<file path="config.mk">
export PLATFORM = asap7
export DESIGN_NAME = memif_arbiter
export DESIGN_NICKNAME = d
export VERILOG_FILES = /design/src/rtl/memif_pkg.sv /design/src/rtl/memif_tag_fifo.sv /design/src/rtl/memif_arbiter.sv
export SDC_FILE = /design/constraint.sdc
export NUM_CORES = 1
export LEC_CHECK = 0
export BUFFER_PORTS_ARGS = -buffer_cell BUFx2_ASAP7_75t_R
export CAP_MARGIN = 20
export CORE_ASPECT_RATIO = 1.2
export CORE_MARGIN = 1
export CORE_UTILIZATION = 30
export CORNER = BC
export DETAILED_ROUTE_END_ITERATION = 12
export PLACE_DENSITY = 0.63
export SYNTH_ARGS = -nofsm -noshare
export SYNTH_HDL_FRONTEND = slang
export SYNTH_SLANG_ARGS = --single-unit
export TNS_END_PERCENT = 30
</file>
<file path="constraint.sdc">
# times in ps, capacitances in fF
create_clock -name ref_clk -period 675 [get_ports ref_clk]
set_clock_uncertainty 10 [all_clocks]
set_input_delay 168.75 -clock ref_clk [delete_from_list [all_inputs] [get_ports ref_clk]]
set_output_delay 168.75 -clock ref_clk [all_outputs]
set_load 0.5 [all_outputs]
</file>
<file path="src/rtl/memif_pkg.sv">
// rtl/memif_pkg.sv - grant, state and tag definitions for the memory interface arbiter
package memif_pkg;

    // One-hot grant indication
    localparam logic [1:0] GRANT_NONE = 2'b00;
    localparam logic [1:0] GRANT_M0   = 2'b01;
    localparam logic [1:0] GRANT_M1   = 2'b10;

    typedef enum logic [1:0] {
        ST_IDLE   = 2'b00,
        ST_GRANT0 = 2'b01,
        ST_GRANT1 = 2'b10
    } arb_state_t;

    // A read tag is {master id, burstcount}
    function automatic int tag_width(input int burst_w);
        return 1 + burst_w;
    endfunction

endpackage

</file>
<file path="src/rtl/memif_tag_fifo.sv">
// rtl/memif_tag_fifo.sv - synchronous FIFO holding outstanding read tags
module memif_tag_fifo #(
    parameter int WIDTH = 5,
    parameter int DEPTH = 8
) (
    input  logic             clk,
    input  logic             rst_n,
    input  logic             push,
    input  logic [WIDTH-1:0] push_data,
    input  logic             pop,
    output logic             full,
    output logic             empty,
    output logic [WIDTH-1:0] head
);

    localparam int             PTR_W   = $clog2(DEPTH);
    localparam logic [PTR_W:0] PTR_ONE = (PTR_W + 1)'(1);

    logic [WIDTH-1:0] mem [DEPTH];
    logic [PTR_W:0]   wr_ptr;
    logic [PTR_W:0]   rd_ptr;
    logic             do_push;
    logic             do_pop;

    // A slot freed by a pop in the same cycle may be refilled immediately
    assign do_pop  = pop & ~empty;
    assign do_push = push & (~full | do_pop);
    assign empty   = (wr_ptr == rd_ptr);
    assign full    = (wr_ptr[PTR_W] != rd_ptr[PTR_W]) &&
                     (wr_ptr[PTR_W-1:0] == rd_ptr[PTR_W-1:0]);
    assign head    = mem[rd_ptr[PTR_W-1:0]];

    // Read/write pointers with wrap bit for full/empty detection
    always_ff @(posedge clk or negedge rst_n) begin
        if (!rst_n) begin
            wr_ptr <= '0;
            rd_ptr <= '0;
        end else begin
            if (do_push) wr_ptr <= wr_ptr + PTR_ONE;
            if (do_pop)  rd_ptr <= rd_ptr + PTR_ONE;
        end
    end

    // Tag storage; contents are meaningless while empty so no reset
    always_ff @(posedge clk) begin
        if (do_push) mem[wr_ptr[PTR_W-1:0]] <= push_data;
    end

endmodule

</file>
<file path="src/rtl/memif_arbiter.sv">
// rtl/memif_arbiter.sv - two-master round-robin arbiter for the SDRAM controller local port
module memif_arbiter
    import memif_pkg::*;
#(
    parameter int ADDR_W      = 25,
    parameter int DATA_W      = 16,
    parameter int BURST_W     = 4,
    parameter int MAX_PENDING = 8
) (
    input  logic               ref_clk,
    input  logic               reset_n,
    input  logic [ADDR_W-1:0]  m0_address,
    input  logic               m0_read,
    input  logic               m0_write,
    input  logic [BURST_W-1:0] m0_burstcount,
    input  logic [DATA_W-1:0]  m0_writedata,
    input  logic [1:0]         m0_byteenable,
    output logic               m0_waitrequest,
    output logic [DATA_W-1:0]  m0_readdata,
    output logic               m0_readdatavalid,
    input  logic [ADDR_W-1:0]  m1_address,
    input  logic               m1_read,
    input  logic               m1_write,
    input  logic [BURST_W-1:0] m1_burstcount,
    input  logic [DATA_W-1:0]  m1_writedata,
    input  logic [1:0]         m1_byteenable,
    output logic               m1_waitrequest,
    output logic [DATA_W-1:0]  m1_readdata,
    output logic               m1_readdatavalid,
    output logic [ADDR_W-1:0]  avm_address,
    output logic               avm_read,
    output logic               avm_write,
    output logic [BURST_W-1:0] avm_burstcount,
    output logic [DATA_W-1:0]  avm_writedata,
    output logic [1:0]         avm_byteenable,
    input  logic               avm_waitrequest,
    input  logic [DATA_W-1:0]  avm_readdata,
    input  logic               avm_readdatavalid,
    output logic [1:0]         grant_id,
    output logic               rsp_err
);

    localparam int               TAG_W    = tag_width(BURST_W);
    localparam logic [BURST_W-1:0] BC_ONE = BURST_W'(1);
    localparam logic [BURST_W:0] BEAT_ONE = (BURST_W + 1)'(1);

    arb_state_t         state;
    arb_state_t         state_nxt;
    logic               last_grant;
    logic               wr_active;
    logic [BURST_W-1:0] wr_remaining;
    logic [BURST_W-1:0] rsp_beats;

    logic               req0;
    logic               req1;
    logic               sel;
    logic               granted;
    logic               sel_read;
    logic               sel_write;
    logic [BURST_W-1:0] sel_bc;
    logic               cmd_rd;
    logic               cmd_wr;
    logic               can_push;
    logic               rd_accept;
    logic               wr_accept;
    logic               wr_last;
    logic               cmd_done;

    logic               tag_push;
    logic               tag_pop;
    logic               tag_full;
    logic               tag_empty;
    logic [TAG_W-1:0]   tag_head;
    logic               head_id;
    logic [BURST_W-1:0] head_bc;
    logic [BURST_W:0]   rsp_beats_inc;
    logic               rsp_hit;
    logic               rsp_last;

    assign req0      = m0_read | m0_write;
    assign req1      = m1_read | m1_write;
    assign sel       = (state == ST_GRANT1);
    assign granted   = (state != ST_IDLE);
    assign sel_read  = sel ? m1_read       : m0_read;
    assign sel_write = sel ? m1_write      : m0_write;
    assign sel_bc    = sel ? m1_burstcount : m0_burstcount;

    // Write wins if a master raises both strobes; a read needs a free tag slot
    assign cmd_wr    = granted & sel_write;
    assign cmd_rd    = granted & sel_read & ~sel_write;
    assign can_push  = ~tag_full | tag_pop;
    assign rd_accept = cmd_rd & can_push & ~avm_waitrequest;
    assign wr_accept = cmd_wr & ~avm_waitrequest;
    assign wr_last   = wr_active ? (wr_remaining == BC_ONE) : (sel_bc <= BC_ONE);
    assign cmd_done  = rd_accept | (wr_accept & wr_last);
    assign tag_push  = rd_accept;

    // Read responses follow the head tag; pop once its last beat arrives
    assign head_id       = tag_head[BURST_W];
    assign head_bc       = tag_head[BURST_W-1:0];
    assign rsp_beats_inc = {1'b0, rsp_beats} + BEAT_ONE;
    assign rsp_last      = (rsp_beats_inc >= {1'b0, head_bc});
    assign rsp_hit       = avm_readdatavalid & ~tag_empty;
    assign tag_pop       = rsp_hit & rsp_last;

    assign m0_readdata      = avm_readdata;
    assign m1_readdata      = avm_readdata;
    assign m0_readdatavalid = rsp_hit & ~head_id;
    assign m1_readdatavalid = rsp_hit & head_id;

    memif_tag_fifo #(
        .WIDTH (TAG_W),
        .DEPTH (MAX_PENDING)
    ) u_tag_fifo (
        .clk       (ref_clk),
        .rst_n     (reset_n),
        .push      (tag_push),
        .push_data ({sel, sel_bc}),
        .pop       (tag_pop),
        .full      (tag_full),
        .empty     (tag_empty),
        .head      (tag_head)
    );

    // Arbitration state register
    always_ff @(posedge ref_clk or negedge reset_n) begin
        if (!reset_n) state <= ST_IDLE;
        else          state <= state_nxt;
    end

    // Registered round-robin pick in IDLE; grant held until the command completes
    always_comb begin
        state_nxt = state;
        case (state)
            ST_IDLE: begin
                if (req0 && (!req1 || last_grant)) state_nxt = ST_GRANT0;
                else if (req1)                     state_nxt = ST_GRANT1;
            end
            ST_GRANT0, ST_GRANT1: begin
                if (cmd_done) state_nxt = ST_IDLE;
            end
            default: state_nxt = ST_IDLE;
        endcase
    end

    // Steer the granted master onto the controller port and gate its waitrequest
    always_comb begin
        grant_id       = GRANT_NONE;
        m0_waitrequest = 1'b1;
        m1_waitrequest = 1'b1;
        avm_address    = sel ? m1_address    : m0_address;
        avm_writedata  = sel ? m1_writedata  : m0_writedata;
        avm_byteenable = sel ? m1_byteenable : m0_byteenable;
        avm_burstcount = sel_bc;
        avm_read       = cmd_rd & can_push;
        avm_write      = cmd_wr;
        case (state)
            ST_GRANT0: begin
                grant_id       = GRANT_M0;
                m0_waitrequest = avm_waitrequest | (cmd_rd & ~can_push);
            end
            ST_GRANT1: begin
                grant_id       = GRANT_M1;
                m1_waitrequest = avm_waitrequest | (cmd_rd & ~can_push);
            end
            default: ;
        endcase
    end

    // Round-robin history and write-burst beat countdown
    always_ff @(posedge ref_clk or negedge reset_n) begin
        if (!reset_n) begin
            last_grant   <= 1'b1;
            wr_active    <= 1'b0;
            wr_remaining <= '0;
        end else begin
            if (cmd_done) last_grant <= sel;
            if (wr_accept) begin
                if (wr_last) begin
                    wr_active    <= 1'b0;
                    wr_remaining <= '0;
                end else if (wr_active) begin
                    wr_remaining <= wr_remaining - BC_ONE;
                end else begin
                    wr_active    <= 1'b1;
                    wr_remaining <= sel_bc - BC_ONE;
                end
            end
        end
    end

    // Beats received for the head tag, and sticky flag for responses with no owner
    always_ff @(posedge ref_clk or negedge reset_n) begin
        if (!reset_n) begin
            rsp_beats <= '0;
            rsp_err   <= 1'b0;
        end else begin
            if (rsp_hit) rsp_beats <= rsp_last ? '0 : rsp_beats_inc[BURST_W-1:0];
            if (avm_readdatavalid && tag_empty) rsp_err <= 1'b1;
        end
    end

endmodule
</file>
==> flow_summary.yaml, run 1 <==
sta:
  setup_viol: 0
  clock.fmax_mhz: 1780
  hold_viol: 0
  finalSetupTns_ps: 0
  slew_violations: 0
  worst_hold_slack_ps: 25.9
  maxSlewHeadroom_pct: 56.7
  layout_setup_ws_ps: 112
  period_minus_slack_ps: 563
  worst_slew_pin_slew_ps: 138
  min_period_over_period_pct: 83.4
  grt_setup_unrepaired: "false"
detailed_routing:
  via_per_inst: 6.89
  routed-via-count: 5234
  wl_per_cell_um: 2.19
  wirelength_um: 1660
  drc: 0
  dr.pass1.iters: 4
  drtIter0Drc: 101
  final_antenna_net_count: 0
global_routing:
  track_usage_pct: 7.38
  overflow: 0
  grt_pass1_vias: 4820
  grt_max_degree: 52
  grt_first_pass_wirelength_um: 2530
clocking:
  holdBufCountCts: 0
  cts_resized: 0
  clockBufferDepth: 2
  cts_tree: "built"
  root_buffer: "BUFx4"
  cts_made_buffers: 9
  cts.sinks: 61
  worstSkewPairLatency_ps: 46
  cts_max_level: 3
  post-cts-setup-buffers: 0
  cts.clk_slew.worst_paths_ps: 16
worst_setup_path:
  crit_slowest_cell: "DFFASRHQNx1"
  critical_path.cell_chain: "BUFx3 > AO21x1 > AO32x1 > OR3x1 > OA211x2 > OA22x2 > AND2x2 > AO21x1 > OR3x1 > BUFx2"
  startpoint_type: "flop"
  path_class: "flop to output pin"
  critPathCaptureType: "output pin"
  cp_max_fo: 19
  rr_worst_depth: 9
  cp.required_ps: 496
  r2r-start: "u_tag_fifo.rd_ptr[0]$_DFFE_PN0P_"
  cp_top_family: "compound AO/OA/AOI/OAI gates"
  critPathBufInv: 2
  r2r-end: "u_tag_fifo.wr_ptr[3]$_DFFE_PN0P_"
  r2r_slack_ps: 271
  crit_arrival_ps: 385
  slowest_delay_ps: 94
yosys:
  synthArstFlopShare_pct: 34.4
  syn_area_per_cell_um2: 0.121
  ys_warn_count: 1
  ys.flop_type: "DFFHQNx1"
  synth_cells: 514
  yosysTopAreaCell: "DFFHQNx1"
  synth_area_leaders: "DFFHQNx1 (19%), DFFASRHQNx1 (13%), AO21x1 (8.7%)"
  synth_top_area_share_pct: 18.8
  synth-seq-cells: 61
  seq_area_frac_synth_pct: 31.6
  synth.distinct_cells: 37
  synth.cell_area_um2: 62.2
power_and_ir_drop:
  p_int_uw: 632
  vdd_ir_drop_max_mv: 2.76
  p_leak_nw: 42.3
  p_comb_share_pct: 54.0
  p_per_area_mw_per_mm2: 13700
  p_total_mw: 1.03
  seq_power_share_pct: 32.6
  clkPwrFrac_pct: 13.4
  switching_share_pct: 38.4
  switching_power_uw: 393
floorplanning:
  io_pins: 206
  die_h_um: 17.8
  core-area_um2: 205
  die_x_um: 15.1
  rows: 58
  start_util_pct: 30.4
  die_area_um2: 269
placement:
  place_area_um2: 72.7
  dp_slack_ps: 143
  dpl.hpwl_um: 1280
  place_congestion: 0.555
  post-place-cells: 744
  port_buffers: 157
final_layout:
  n_antenna_cell: 0
  stdcell_count: 760
  drive_gt1_share_pct: 42.9
  fillCellCount: 1023
  utilization_pct: 36.6
  design_area_um2: 75.0
  multi_input_area_um2: 35.2
  area_growth_syn_to_layout_pct: 20.6
  nNetsFinal: 757
  seqCellArea_um2: 19.6
worst_hold_path:
  hold_class: "flop to flop"
  min_to: "u_tag_fifo.mem[0][0]$_DFFE_PP_"
  min_from: "u_tag_fifo.mem[0][0]$_DFFE_PP_"
  hold_depth: 1
outcome:
  status: "finished, final reports clean"
job:
  cap_violations: 0
==> sequential cells by signal, summed over array words and instances (netlist names) <==
register	flops
wr_active	1
last_grant	1
rsp_beats	4
state	2
u_tag_fifo.wr_ptr	4
wr_remaining	4
u_tag_fifo.mem	40
u_tag_fifo.rd_ptr	4
rsp_err	1
==> worst max-delay path by stage <==
stage                                          start             end  slack, ps  cells after the start
floorplan                          avm_readdatavalid  m0_waitrequest        179                      9
global placement                   avm_readdatavalid  m0_waitrequest        143                      9
detailed placement                 avm_readdatavalid  m0_waitrequest        143                      9
CTS                 u_tag_fifo.rd_ptr[0]$_DFFE_PN0P_  m0_waitrequest        114                     10
global route        u_tag_fifo.rd_ptr[0]$_DFFE_PN0P_  m0_waitrequest         99                     10
finish              u_tag_fifo.rd_ptr[0]$_DFFE_PN0P_  m0_waitrequest        112                     10
==> placed cells by master (no fill, tap or decap), types with 9 or more instances in the layout <==
master | netlist | final
OR3x1 | 24 | 24
AND3x1 | 58 | 58
NAND2x1 | 27 | 27
OA21x2 | 33 | 33
INVx1 | 36 | 36
DFFHQNx1 | 40 | 40
AND2x2 | 14 | 14
TIEHIx1 | 1 | 21
AO21x1 | 62 | 62
NOR2x1 | 12 | 12
XNOR2x2 | 15 | 15
AOI21x1 | 38 | 38
DFFASRHQNx1 | 21 | 21
OA211x2 | 14 | 14
BUFx4 | 0 | 9
BUFx2 | 56 | 157
==> Yosys cell counts (6+ instances only) <==
cell type	count
DFFASRHQNx1	21
AND5x1	6
XNOR2x2	15
OA211x2	14
NOR2x1	12
INVx1	36
NAND2x1	27
AO21x1	62
AND3x1	58
BUFx2	56
OR2x2	8
AOI21x1	38
DFFHQNx1	40
AND2x2	14
OA21x2	33
OR3x1	24
AND4x1	8
==> final cells by class <==
class	instances	area share (%)
multi-input combinational	347	47.0
tap	116	4.51
timing repair buffer	161	15.7
clock buffer	16	3.05
tie	21	1.23
inverter	38	2.30
sequential	61	26.2
==> logic make-up after synthesis <==
kind of cell | share of synthesized area, %
compound gates | 28.4
simple gates | 23.4
buf+inv | 11.7
flops | 31.6
xor+xnor | 4.64
fa+ha+maj | 0.211
other cells | 0.0704
==> power by group through the flow <==
stage | Sequential [mW] | Clock, mW | Combinational, mW
after floorplan | 0.298 | 0 | 0.516
after global placement | 0.340 | 0 | 0.552
after detailed placement | 0.340 | 0 | 0.553
after CTS | 0.335 | 0.138 | 0.554
after global routing | 0.340 | 0.142 | 0.580
final | 0.334 | 0.137 | 0.554
==> routing by layer <==
metal	up-vias	GRT usage [%]	routed length (um)
M7	-	0	0
M6	2	0.117	1
M5	17	3.83	137
M4	177	1.89	117
M3	299	14.3	791
M2	2743	16.1	615
M1	1996	-	-
No activity file was read; power rests on OpenSTA's default activity.
==> run 2, diff against run 1 <==
ABC_AREA = 1   (was not set)
clock period = 507 ps   (was 675 ps; I/O delays follow)
==> flow_summary.yaml, run 2 <==
outcome:
  status: "finished, final reports clean"
detailed_routing:
  drc: 0
  via_per_inst: 6.40
  drtIter0Drc: 89
  wl_per_cell_um: 1.98
  dr.pass1.iters: 4
  routed-via-count: 5892
  wirelength_um: 1820
  final_antenna_net_count: 0
power_and_ir_drop:
  p_per_area_mw_per_mm2: 17500
  p_leak_nw: 50.4
  p_int_uw: 805
  vdd_ir_drop_max_mv: 3.59
  switching_share_pct: 48.7
  p_comb_share_pct: 66.1
  switching_power_uw: 764
  clkPwrFrac_pct: 9.3
  seq_power_share_pct: 24.6
job:
  cap_violations: 0
global_routing:
  busiest_layer: "M2"
  grt_max_degree: 47
  m4_usage_pct: 4.39
  grt_pass1_vias: 5668
  track_usage_pct: 6.91
  m3_usage_pct: 13.7
  grt_first_pass_wirelength_um: 2900
  overflow: 0
  use_m2_pct: 13.9
clocking:
  cts.clk_slew.worst_paths_ps: 16
  cts_made_buffers: 9
  cts.sinks: 61
  worstSkewPairLatency_ps: 47
  clockBufferDepth: 2
  cts_resized: 0
  cts_tree: "built"
  root_buffer: "BUFx4"
  holdBufCountCts: 0
  cts_max_level: 3
  post-cts-setup-buffers: 0
worst_setup_path:
  r2r-start: "state[1]$_DFFE_PN0P_"
  crit_arrival_ps: 340
  cp.required_ps: 370
  path_class: "flop to output pin"
  startpoint_type: "flop"
  r2r_slack_ps: 131
  cp_max_fo: 46
  critPathCaptureType: "output pin"
  crit_path_start: "state[1]$_DFFE_PN0P_"
floorplanning:
  io_pins: 206
  rows: 65
  die_h_um: 19.6
  start_util_pct: 30.3
  die_area_um2: 328
  core-area_um2: 257
  die_x_um: 16.7
sta:
  period_minus_slack_ps: 477
  setup_viol: 0
  slew_violations: 0
  maxSlewHeadroom_pct: 62.3
  worst_hold_slack_ps: 25.1
  finalSetupTns_ps: 0
  min_period_over_period_pct: 94.0
  clock.fmax_mhz: 2100
  grt_setup_unrepaired: "false"
  hold_viol: 0
  worst_slew_pin_slew_ps: 121
yosys:
  synth_cells: 665
  synth_area_leaders: "DFFHQNx1 (15%), OAI21x1 (11%), DFFASRHQNx1 (10%)"
  ys.flop_type: "DFFHQNx1"
  synthXorXnorAreaFrac_pct: 2.68
  ys_warn_count: 1
  synth_simple_gate_area_share_pct: 33.1
  synthArstFlopShare_pct: 34.4
  syn_area_per_cell_um2: 0.117
  seq_area_frac_synth_pct: 25.2
  ys_top_cells_by_count: "INVx1 (80), OAI21x1 (75), BUFx2 (58)"
  synth_comb_area_leader: "simple AND/OR/NAND/NOR gates"
  synth_most_common_cell: "INVx1"
  synth-compound-area-share_pct: 25.0
  yosysTopAreaCell: "DFFHQNx1"
  synth.cell_area_um2: 77.9
  synth-seq-cells: 61
  synth_top_area_share_pct: 15.0
  synth_fa_ha_area_share_pct: 0
  synth.distinct_cells: 35
final_layout:
  nNetsFinal: 903
  layout_commonest_cell: "BUFx2"
  n_antenna_cell: 0
  drive_gt1_share_pct: 31.9
  final_cell_mix: "BUFx2 (157), INVx1 (80), OAI21x1 (75)"
  area_growth_syn_to_layout_pct: 15.4
  largest_reg_flops: 40
placement:
  port_buffers: 157
  place_congestion: 0.595
  dpl.hpwl_um: 1440
worst_hold_path:
  min_from: "u_tag_fifo.mem[3][4]$_DFFE_PP_"
  hold_class: "flop to flop"
-- run 2: worst paths after layout --
| kind | endpoint | cells past startpoint |
|---|---|---|
| worst max-delay path | m1_waitrequest | 10 |
| worst min-delay path | u_tag_fifo.mem[3][4]$_DFFE_PP_ | 1 |
| worst max register to register | state[1]$_DFFE_PN0P_ | 13 |
| worst min register to register | u_tag_fifo.mem[3][4]$_DFFE_PP_ | 1 |
| max in group asynchronous | last_grant$_DFFE_PN1P_ | 1 |
| min in group asynchronous | rsp_beats[0]$_DFFE_PN0P_ | 1 |
-- run 2: power groups by stage --
| stage | Sequential (mW) | Clock, mW | Combinational [mW] |
|---|---|---|---|
| 4_1_cts | 0.387 | 0.149 | 1.04 |
| 6_report | 0.386 | 0.146 | 1.04 |
| 3_3_place_gp | 0.393 | 0 | 1.04 |
| 5_1_grt | 0.392 | 0.155 | 1.09 |
| 2_1_floorplan | 0.367 | 0 | 0.939 |
| 3_5_place_dp | 0.394 | 0 | 1.04 |
-- run 2: layout make-up --
| type | instances | area, um^2 |
|---|---|---|
| clock inverter | 2 | 0.146 |
| timing repair buffer | 166 | 12.3 |
| inverter | 90 | 4.13 |
| tie | 21 | 0.919 |
| clock buffer | 14 | 1.62 |
| fill | 1273 | 167 |
| tap | 130 | 3.79 |
| multi-input combinational | 436 | 47.3 |
| sequential | 61 | 19.6 |
-- run 2: per-stage QoR --
stage	std cells	util (%)	instance area [um^2]	worst slack [ps]	total power [mW]
finish	920	35.0	89.8	30.3	1.57
global route	920	35.0	89.8	14.8	1.64
CTS	920	35.0	89.8	30.4	1.58
detailed placement	904	34.3	88.1	84.6	1.43
global placement	904	34.3	88.1	89.6	1.43
floorplan	685	-	78.7	162	1.31
-- run 2: cells by family after synthesis --
family / after synthesis
AO/OA/AOI/OAI: 181
XOR/XNOR: 13
buffers and inverters: 167
flip-flops: 61
other: 1
AND/OR/NAND/NOR: 242
-- run 2: metal layers --
metal | wire [um] | part of all wire [%]
M2 | 658 | 36
M3 | 866 | 48
M4 | 252 | 14
M5 | 38 | 2.1
M6 | 0 | 0
M7 | 0 | 0
-- run 2: critical path, stage by stage (launching register included) --
cell and delay, ps:
DFFASRHQNx1 61, NOR2x2 38, INVx1 32, BUFx6f 32
AND2x2 25, AOI21x1 12, AND2x2 20, AND3x1 20
NOR2x1 13, NAND2x1 13, BUFx2 17
==> run 3, diff against run 2 <==
PLACE_DENSITY = not set   (was 0.63)
PLACE_DENSITY_LB_ADDON = 0.08   (was not set)
==> flow_summary.yaml, run 3 (synthesis gave the netlist of run 2 again) <==
clocking:
  cts_tree: "built"
  cts.sinks: 61
  cts_max_level: 3
  cts_made_buffers: 9
  cts.clk_slew.worst_paths_ps: 19
  clockBufferDepth: 2
  root_buffer: "BUFx4"
  post-cts-setup-buffers: 0
  holdBufCountCts: 0
  worstSkewPairLatency_ps: 49
  cts_resized: 0
power_and_ir_drop:
  p_int_uw: 784
  seq_power_share_pct: 25.4
  switching_power_uw: 793
  p_comb_share_pct: 65.6
  switching_share_pct: 50.3
  p_leak_nw: 50.3
  p_per_area_mw_per_mm2: 17500
  vdd_ir_drop_max_mv: 3.33
  clkPwrFrac_pct: 9.0
global_routing:
  overflow: 0
  grt_first_pass_wirelength_um: 3180
  grt_max_degree: 47
  grt_pass1_vias: 5933
  track_usage_pct: 7.69
floorplanning:
  die_h_um: 19.6
  rows: 65
  die_area_um2: 328
  start_util_pct: 30.3
  core-area_um2: 257
  io_pins: 206
  die_x_um: 16.7
final_layout:
  final_cell_mix: "BUFx2 (157), INVx1 (80), OAI21x1 (75)"
  fillCellCount: 1298
  layout_commonest_cell: "BUFx2"
  largest_reg_flops: 40
  n_antenna_cell: 0
  drive_gt1_share_pct: 31.9
  nNetsFinal: 903
  area_growth_syn_to_layout_pct: 15.5
  utilization_pct: 35.0
detailed_routing:
  wl_per_cell_um: 2.23
  drtIter0Drc: 78
  drc: 0
  final_antenna_net_count: 0
  routed-via-count: 5867
  dr.pass1.iters: 4
  via_per_inst: 6.38
  wirelength_um: 2050
worst_setup_path:
  rr_worst_depth: 12
  startpoint_type: "flop"
  r2r-end: "u_tag_fifo.mem[4][4]$_DFFE_PP_"
  crit_slowest_cell: "DFFASRHQNx1"
  cp.required_ps: 370
  crit_arrival_ps: 336
  critPathCaptureType: "output pin"
  path_class: "flop to output pin"
  r2r-start: "u_tag_fifo.rd_ptr[1]$_DFFE_PN0P_"
  critPathBufInv: 2
  critical_path.cell_chain: "INVx3 > OAI21x1 > NAND3x1 > AOI21x1 > NOR2x1 > AOI21x1 > OAI21x1 > AND3x1 > NOR2x1 > NAND2x1 > BUFx2"
  cp_top_family: "flip-flops"
  r2r_slack_ps: 120
  cp_max_fo: 12
  slowest_delay_ps: 83
worst_hold_path:
  min_from: "u_tag_fifo.mem[3][4]$_DFFE_PP_"
  hold_class: "flop to flop"
  min_to: "u_tag_fifo.mem[3][4]$_DFFE_PP_"
  hold_depth: 1
placement:
  port_buffers: 157
  place_congestion: 0.555
  dpl.hpwl_um: 1610
  dp_slack_ps: 91.5
sta:
  period_minus_slack_ps: 473
  setup_viol: 0
  grt_setup_unrepaired: "false"
  worst_slew_pin_slew_ps: 134
  finalSetupTns_ps: 0
  hold_viol: 0
  maxSlewHeadroom_pct: 58.1
  min_period_over_period_pct: 93.3
  slew_violations: 0
  layout_setup_ws_ps: 33.8
  clock.fmax_mhz: 2110
job:
  cap_violations: 0
outcome:
  status: "finished, final reports clean"
==> run 3: cell count changes in the layout (fill, tap and decap cells not counted) <==
cell,change
BUFx4f,-4
BUFx12,-1
INVx4,+1
CKINVDCx6p67,+1
INVx6,+3
==> run 3: routing by layer <==
metal	wire length [um]	vias up	global-route usage, %
M7	0	-	0
M6	5	0	0.290
M5	72	32	2.10
M4	212	77	4.07
M3	1010	295	15.8
M2	751	3114	15.2
M1	-	2349	-
==> run 3: metrics by stage <==
step	cell area [um^2]	power, mW	cells	hold WS (ps)
floorplan	78.7	1.31	685	24.0
detailed placement	88.1	1.45	904	25.4
global placement	88.1	1.45	904	25.3
global route	89.9	1.65	920	27.0
CTS	89.9	1.59	920	25.5
finish	89.9	1.58	920	25.0
==> run 3: worst register-to-register path, delay by kind of cell (launching register included) <==
kind	cells	stage delay (ps)
buf+inv	2	82
flops	1	83
compound gates	6	109
simple gates	4	94
==> run 3: power groups by stage <==
stage	Combinational [mW]	Clock (mW)	Sequential [mW]
5_1_grt	1.09	0.149	0.408
3_3_place_gp	1.04	0	0.410
2_1_floorplan	0.939	0	0.367
3_5_place_dp	1.04	0	0.411
4_1_cts	1.04	0.144	0.403
6_report	1.03	0.142	0.401
==> run 3: area by class of cell <==
class,instances,area [um^2],share of cell area [%]
Multi-Input combinational cell,436,47.3,52.6
Sequential cell,61,19.6,21.8
Timing Repair Buffer,166,12.3,13.7
Inverter,90,4.13,4.59
Tap cell,130,3.79,4.22
Clock inverter,7,0.933,1.04
Clock buffer,9,0.919,1.02
Tie cell,21,0.919,1.02
==> run 3: how the worst max path moves through the flow <==
stage	slack, ps	endpoint	depth (start not counted)	startpoint
finish	34	m1_waitrequest	11	u_tag_fifo.rd_ptr[1]$_DFFE_PN0P_
global route	16	m1_waitrequest	11	u_tag_fifo.rd_ptr[1]$_DFFE_PN0P_
CTS	35	m1_waitrequest	11	u_tag_fifo.rd_ptr[1]$_DFFE_PN0P_
detailed placement	91	m1_waitrequest	11	u_tag_fifo.rd_ptr[1]$_DFFE_PN0P_
global placement	93	m1_waitrequest	11	u_tag_fifo.rd_ptr[1]$_DFFE_PN0P_
floorplan	162	m0_waitrequest	6	m0_write
